## config.mk

```make
export PLATFORM = ihp-sg13g2
export DESIGN_NAME = truth_table_sweeper
export DESIGN_NICKNAME = d
export VERILOG_FILES = /design/src/rtl/truth_table_sweeper.sv
export SDC_FILE = /design/constraint.sdc
export NUM_CORES = 1
export LEC_CHECK = 0
export BUFFER_PORTS_ARGS = -buffer_cell sg13g2_buf_4
export CAP_MARGIN = 20
export CORE_MARGIN = 22
export CORE_UTILIZATION = 56
export DETAILED_ROUTE_END_ITERATION = 12
export HOLD_SLACK_MARGIN = 0.03
export PLACE_DENSITY = 0.9
export SLEW_MARGIN = 15
export SYNTH_ARGS = -nofsm -noshare
export SYNTH_HDL_FRONTEND = slang
export SYNTH_SLANG_ARGS = --single-unit
```

## constraint.sdc

```tcl
create_clock -name clk -period 1.4 [get_ports clk]
set_clock_uncertainty 0.15 [all_clocks]
set_input_delay 0.07 -clock clk [delete_from_list [all_inputs] [get_ports clk]]
set_output_delay 0.07 -clock clk [all_outputs]
set_load 0.005 [all_outputs]
```

## src/rtl/truth_table_sweeper.sv

```systemverilog
// Drives all eight input rows into a 3-input logic block and assembles its 8-bit truth table.
// Optional SWEEP_COMPARE_EN adds an expected-table input with match / first-mismatch-row outputs.
module truth_table_sweeper #(
  parameter int unsigned SETTLE_CYCLES = 2
) (
  input  logic       clk,
  input  logic       rst_n,
  input  logic       start,
  input  logic       dut_out,
`ifdef SWEEP_COMPARE_EN
  input  logic [7:0] expected,
  output logic       match,
  output logic [2:0] mismatch_row,
`endif
  output logic       drv_in1,
  output logic       drv_in2,
  output logic       drv_in3,
  output logic       busy,
  output logic       done,
  output logic       valid,
  output logic [7:0] table_out
);

  localparam logic [0:0] IDLE  = 1'b0;
  localparam logic [0:0] APPLY = 1'b1;
  localparam logic [3:0] SETTLE_LAST = 4'(SETTLE_CYCLES);

  logic [0:0] state_q, state_d;
  logic [2:0] row_q,   row_d;
  logic [3:0] cnt_q,   cnt_d;
  logic [7:0] shift_q, shift_d;
  logic [7:0] table_q, table_d;
  logic       valid_q, valid_d;
  logic       done_q,  done_d;

`ifdef SWEEP_COMPARE_EN
  logic [7:0] expected_q, expected_d;
  logic       match_q,    match_d;
  logic [2:0] mm_row_q,   mm_row_d;
  logic [7:0] diff;
`endif

  always_comb begin
    // NOTE: every variable gets a default first so no path can infer a latch.
    state_d = state_q;
    row_d   = row_q;
    cnt_d   = cnt_q;
    shift_d = shift_q;
    table_d = table_q;
    valid_d = valid_q;
    done_d  = 1'b0;
`ifdef SWEEP_COMPARE_EN
    expected_d = expected_q;
    match_d    = match_q;
    mm_row_d   = mm_row_q;
    diff       = 8'h00;
`endif
    case (state_q)
      IDLE: begin
        if (start) begin
          state_d = APPLY;
          row_d   = 3'd0;
          cnt_d   = 4'd0;
          valid_d = 1'b0;
          shift_d = 8'h00;
`ifdef SWEEP_COMPARE_EN
          expected_d = expected;
          match_d    = 1'b0;
          mm_row_d   = 3'd0;
`endif
        end
      end
      APPLY: begin
        if (cnt_q == SETTLE_LAST) begin
          cnt_d          = 4'd0;
          shift_d[row_q] = dut_out;
          if (row_q == 3'd7) begin
            // Last row captured: publish the table and park the drivers at row 0.
            table_d = shift_d;
            valid_d = 1'b1;
            done_d  = 1'b1;
            state_d = IDLE;
            row_d   = 3'd0;
`ifdef SWEEP_COMPARE_EN
            diff    = shift_d ^ expected_q;
            match_d = (diff == 8'h00);
            for (int i = 7; i >= 0; i--) begin
              if (diff[i]) mm_row_d = 3'(i);
            end
`endif
          end else begin
            row_d = row_q + 3'd1;
          end
        end else begin
          cnt_d = cnt_q + 4'd1;
        end
      end
      default: state_d = IDLE;
    endcase
  end

  // NOTE: the table shift register is reset along with the control state so an
  // aborted sweep never leaves a partial table behind.
  always_ff @(posedge clk or negedge rst_n) begin
    if (!rst_n) begin
      state_q <= IDLE;
      row_q   <= 3'd0;
      cnt_q   <= 4'd0;
      shift_q <= 8'h00;
      table_q <= 8'h00;
      valid_q <= 1'b0;
      done_q  <= 1'b0;
`ifdef SWEEP_COMPARE_EN
      expected_q <= 8'h00;
      match_q    <= 1'b0;
      mm_row_q   <= 3'd0;
`endif
    end else begin
      // NOTE: non-blocking assignments so all state updates see pre-edge values.
      state_q <= state_d;
      row_q   <= row_d;
      cnt_q   <= cnt_d;
      shift_q <= shift_d;
      table_q <= table_d;
      valid_q <= valid_d;
      done_q  <= done_d;
`ifdef SWEEP_COMPARE_EN
      expected_q <= expected_d;
      match_q    <= match_d;
      mm_row_q   <= mm_row_d;
`endif
    end
  end

  assign drv_in1   = row_q[2];
  assign drv_in2   = row_q[1];
  assign drv_in3   = row_q[0];
  assign busy      = (state_q == APPLY);
  assign done      = done_q;
  assign valid     = valid_q;
  assign table_out = table_q;
`ifdef SWEEP_COMPARE_EN
  assign match        = match_q;
  assign mismatch_row = mm_row_q;
`endif

endmodule
```

======== Yosys cells after proc, flatten, opt, wreduce, memory -nomap -nowiden ========
Index checks and enable logic that the tools add are counted.
word-level totals
  bits of input ports ..................... 4
  register bits ........................... 26
cells by class
  equality and inequality tests ........... 5
  muxes and demuxes ....................... 24
  magnitude comparators ................... 2
  add/subtract/negate cells ............... 2
  reductions and logical operators ........ 4
  bitwise operators ....................... 1
operators by type and width
  kind                                                   count
  two-way mux 8 bit                                      2
  one-hot mux 8 bit (2 select lines)                     1
  two-way mux 1 bit                                      10
  two-way mux 3 bit                                      3
  bitwise mux 8 bit                                      1
  two-way mux 4 bit                                      2
  one-hot mux 4 bit (2 select lines)                     1
  one-hot mux 3 bit (2 select lines)                     1
  AND reduction 3 bit                                    2
  adder 4 x 1 -> 4 bit, second input constant            1
  equality test 4 x 2 -> 1 bit, second input constant    1
  < comparator 3 x 4 -> 1 bit, second input constant     1
  inequality test 2 x 1 -> 1 bit, second input constant  2
  one-hot mux 1 bit (2 select lines)                     2
  adder 3 x 1 -> 3 bit, second input constant            1
  demux 1 bit (select 3 bit)                             1
  equality test 3 bit, second input constant             1
  >= comparator 3 x 1 -> 1 bit, second input constant    1
  inequality test 2 bit, second input constant           1
  AND reduction 2 bit                                    1
  logical AND 1 bit                                      1
  NOT 1 bit                                              1

======== Longest topological paths before layout ========
  word-level depth ........................ 7
  gate-level depth with buffers ........... 6
  gate-level depth less buffers ........... 5

======== Least setup slack after synthesis ========
No wires, ideal clock.
  path kind ............................... register to register
  start point ............................. reg state_q, in the netlist busy
  end point ............................... reg table_q[0], in the netlist table_out[0]
  stages on the path, launching flop included .. 7
  required time ........................... 1.128 ns
  buffers on the path ..................... 1
  period minus slack after synthesis ...... 1.229 ns
  data arrival time ....................... 0.957 ns
  path slack .............................. 0.171 ns
  cell sequence ........................... dfrbpq_1 > nor2b_2 > nand4_1 > or2_1 > buf_8 > inv_16 > mux2_1
on the way
  cells in the longest elaborated chain, start to end .. 1
RTL lines
  item                                  RTL line  source
  start: declaration                    28        logic [0:0] state_q, state_d;
  start signal: assignment              120       state_q <= state_d;
  AND reduction 3 bit (no source line)  -
  end signal: assignment                124       table_q <= table_d;
  end: declaration                      32        logic [7:0] table_q, table_d;
No other way between the ends.
A chain may end at the register's enable or synchronous reset.

======== Worst setup path after layout ========
  start point ............................. reg cnt_q[2]
  end point ............................... reg table_q[2], in the netlist table_out[2]
on the way
  cells in the longest elaborated chain, start to end .. 2
RTL lines
  item                                  RTL line  source
  start: declaration                    30        logic [3:0] cnt_q, cnt_d;
  start signal: assignment              122       cnt_q <= cnt_d;
  equality test 4 x 2 -> 1 bit          74        if (cnt_q == SETTLE_LAST) begin
  AND reduction 3 bit (no source line)  -
No other way between the ends.

==> flow_metrics.env <==
export IMPL_groute_usage_overall_pct=4.92
export IMPL_final_core_utilization_pct=68.9
export IMPL_grt_pass1_vias=957
export IMPL_overflow=0
export IMPL_drv_cap=0
export IMPL_hpwlAfterDp_um=2840
export IMPL_antenna_found_initial=0
export IMPL_area_growth_pct=17.9
export IMPL_peakVddDrop_uv=8840
export IMPL_hp_class="register to register"
export IMPL_nNetsFinal=150
export IMPL_ys_types=25
export IMPL_leakagePower_uw=0.0923
export IMPL_die_w_um=107
export IMPL_place_gp_congestion=0.473
export IMPL_drt_iter0_drc=40
export IMPL_cp_buffers_inverters=2
export IMPL_outcome="finished, final reports clean"
export IMPL_drt_total_wl_um=3720
export IMPL_drc=0
export IMPL_synth_top_cell_area_share_pct=55.5
export IMPL_cp_arrival_ns=1.28
export IMPL_core_um2=3770
export IMPL_num_antenna_cells=0
export IMPL_power_density_nw_per_um2=841
export IMPL_r2r_cells=6
export IMPL_gr_usage_metal3_pct=6.85
export IMPL_syn_nets=116
export IMPL_synth_warnings=1
export IMPL_drtAntennaViolNets=0
export IMPL_ys_top_cells_by_area="dfrbpq_1 56%, mux2_1 15%, nand2_1 3.9%"
export IMPL_h_tree_depth=2
export IMPL_grt_max_degree=9
export IMPL_cts_tree="done"
export IMPL_setup_viol=0
export IMPL_globalRoutemetal2Util_pct=13.6
export IMPL_seq_area_frac_synth_pct=55.5
export IMPL_r2r_start="cnt_q[2]"
export IMPL_slew_viol_final=0
export IMPL_min_to="shift_q[5]"
export IMPL_slew_headroom_pct=90.4
export IMPL_synth_seq_cells=25
export IMPL_grt_setup_unrepaired="no"
export IMPL_clockBufferDepth=2
export IMPL_cts_buffers=5
export IMPL_nWellTaps=0
export IMPL_io_pins=18
export IMPL_postSynthAreaPerCell_um2=19.7
export IMPL_cts_root_buf="buf_2"
export IMPL_slowest_delay_ns=0.25
export IMPL_worstPathRequired_ns=1.35
export IMPL_numPortBuffers=17
export IMPL_yosysTopAreaCell="dfrbpq_1"
export IMPL_cp_end_kind="register"
export IMPL_rr_endpoint="table_out[2]"
export IMPL_r2r_slack_ns=0.06
export IMPL_worstHoldStart="shift_q[5]"
export IMPL_fmax_mhz=747
export IMPL_layout_drive_gt1_share_pct=19.0
export IMPL_die_h_um=107
export IMPL_worst_path_max_fanout=8
export IMPL_min_delay_path_depth=2
export IMPL_timing_final_crit_share_pct=95.6
export IMPL_dr_pass1_iters=4
export IMPL_path_depth=6
export IMPL_tightest_slew_ns=0.240
export IMPL_power_total_uw=2190
export IMPL_worst_path_max_delay_cell="or2_2"
export IMPL_via_count=922
export IMPL_top_usage_layer="Metal2"
export IMPL_tns_ns=0
export IMPL_rows=16
export IMPL_syn_area_um2=2210
export IMPL_cts_sinks=25
export IMPL_wl_per_cell_um=25.3
export IMPL_vias_per_cell=6.27
export IMPL_start_util_pct=58.5
export IMPL_clk_latency_ns=0.21
export IMPL_dieArea_um2=11400
export IMPL_cp_top_family="simple AND/OR/NAND/NOR gates"
export IMPL_criticalPathCategory="register to register"
export IMPL_fin_crit_ns=1.34
export IMPL_grt_pass1_wl_um=5890
export IMPL_timing_hold_violations_final=0
export IMPL_gr_usage_metal4_pct=0.222
export IMPL_clk_pin_slew_worst_paths_ns=0.07
export IMPL_drv_fanout=0
export IMPL_cp_start_kind="register"
export IMPL_crit_path_cell_trace="nor2_2 -> nand4_1 -> or2_2 -> inv_16 -> buf_4 -> mux2_1"
export IMPL_synthCells=112
==> area by class of cell <==
type | instances | area, um^2
Sequential cell | 25 | 1230
Fill cell | 174 | 1170
Multi-Input combinational cell | 75 | 855
Timing Repair Buffer | 33 | 397
Inverter | 6 | 61.7
Clock buffer | 5 | 45.4
Clock inverter | 3 | 16.3
==> timing repair <==
| item | 4_1_cts | 5_1_grt |
|---|---|---|
| hold buffers | 3 | 0 |
| hold endpoints to repair | 11 | 0 |
| setup buffers | 0 | 1 |
| setup endpoints to repair | 0 | 6 |
| resized for setup | 0 | 3 |
==> worst max path at each step <==
stage,from,endpoint
2_1_floorplan,busy,table_out[0]
3_3_place_gp,cnt_q[2],table_out[4]
3_5_place_dp,cnt_q[0],table_out[2]
4_1_cts,cnt_q[0],table_out[2]
5_1_grt,busy,table_out[2]
6_report,cnt_q[2],table_out[2]
==> logic make-up (layout without fill, tap and decap cells) <==
kind of cell              count (synthesis)  after routing  synth area share [%]
muxes                                    18             18                  14.8
and+or+nand+nor                          44             44                  17.6
AOI/OAI and AO/OA                        11             11                  4.93
xor gates and xnor gates                  2              2                  1.32
buffers and inverters                    12             47                  5.84
DFF                                      25             25                  55.5
==> cells in the mapped netlist <==
master    instances
a21o_1            2
a21oi_1           2
a22oi_1           1
and2_1            5
and3_1            1
buf_1             4
buf_4             1
buf_8             1
dfrbpq_1         25
inv_1             5
inv_16            1
mux2_1           18
nand2_1          12
nand2b_1          3
nand3_1           8
nand3b_1          2
nand4_1           1
nor2_1            4
nor2_2            1
nor2b_1           1
nor2b_2           1
nor3_1            4
o21ai_1           6
or2_1             1
xnor2_1           2
==> worst reg2reg max path: stages (launching register included) <==
cell and delay [ns]:
dfrbpq_1 0.23, nor2_2 0.12, nand4_1 0.17, or2_2 0.25, inv_16 0.04, buf_4 0.11
mux2_1 0.18
==> where the power goes <==
group | switching [uW] | internal (uW)
sequential | 96.1 | 1250
combinational | 293 | 327
clock | 147 | 78.2
total | 536 | 1650
==> metal layers <==
metal | vias up | wire length [um]
Metal1 | 466 | -
Metal3 | 26 | 1570
Metal5 | - | 0
Metal2 | 430 | 2030
Metal4 | 0 | 121
==> layout by cell type, fill, tap and decap left out <==
cell type	n
dfrbpq_1	24
mux2_1	18
buf_4	18
nand2_1	12
buf_1	12
inv_1	8
nand3_1	8
o21ai_1	6
and2_1	5
buf_2	5
nor2_1	4
nor3_1	4
nand2b_1	3
dlygate4sd3_1	3
a21oi_1	2
nand3b_1	2
a21o_1	2
xnor2_1	2
nor2_2	1
nor2b_2	1
nand4_1	1
or2_2	1
inv_16	1
and3_1	1
nor2b_1	1
a22oi_1	1
dfrbpq_2	1
==> per-stage QoR <==
| step | hold WS [ns] | setup WS [ns] | area (um^2) | instances |
|---|---|---|---|---|
| floorplan | 0.00112 | 0.171 | 2210 | 112 |
| global placement | 0.0898 | 0.0984 | 2470 | 135 |
| detailed placement | 0.0940 | 0.0263 | 2470 | 135 |
| CTS | 0.159 | 0.0106 | 2590 | 146 |
| global route | 0.177 | 0.0169 | 2600 | 147 |
| finish | 0.163 | 0.0620 | 2600 | 147 |
==> registers in the layout, indices dropped and copies added, names as in the netlist <==
signal     flops
row_q          3
done           1
table_out      8
busy           1
shift_q        7
valid          1
cnt_q          4
Power figures use the tool's default switching activity.
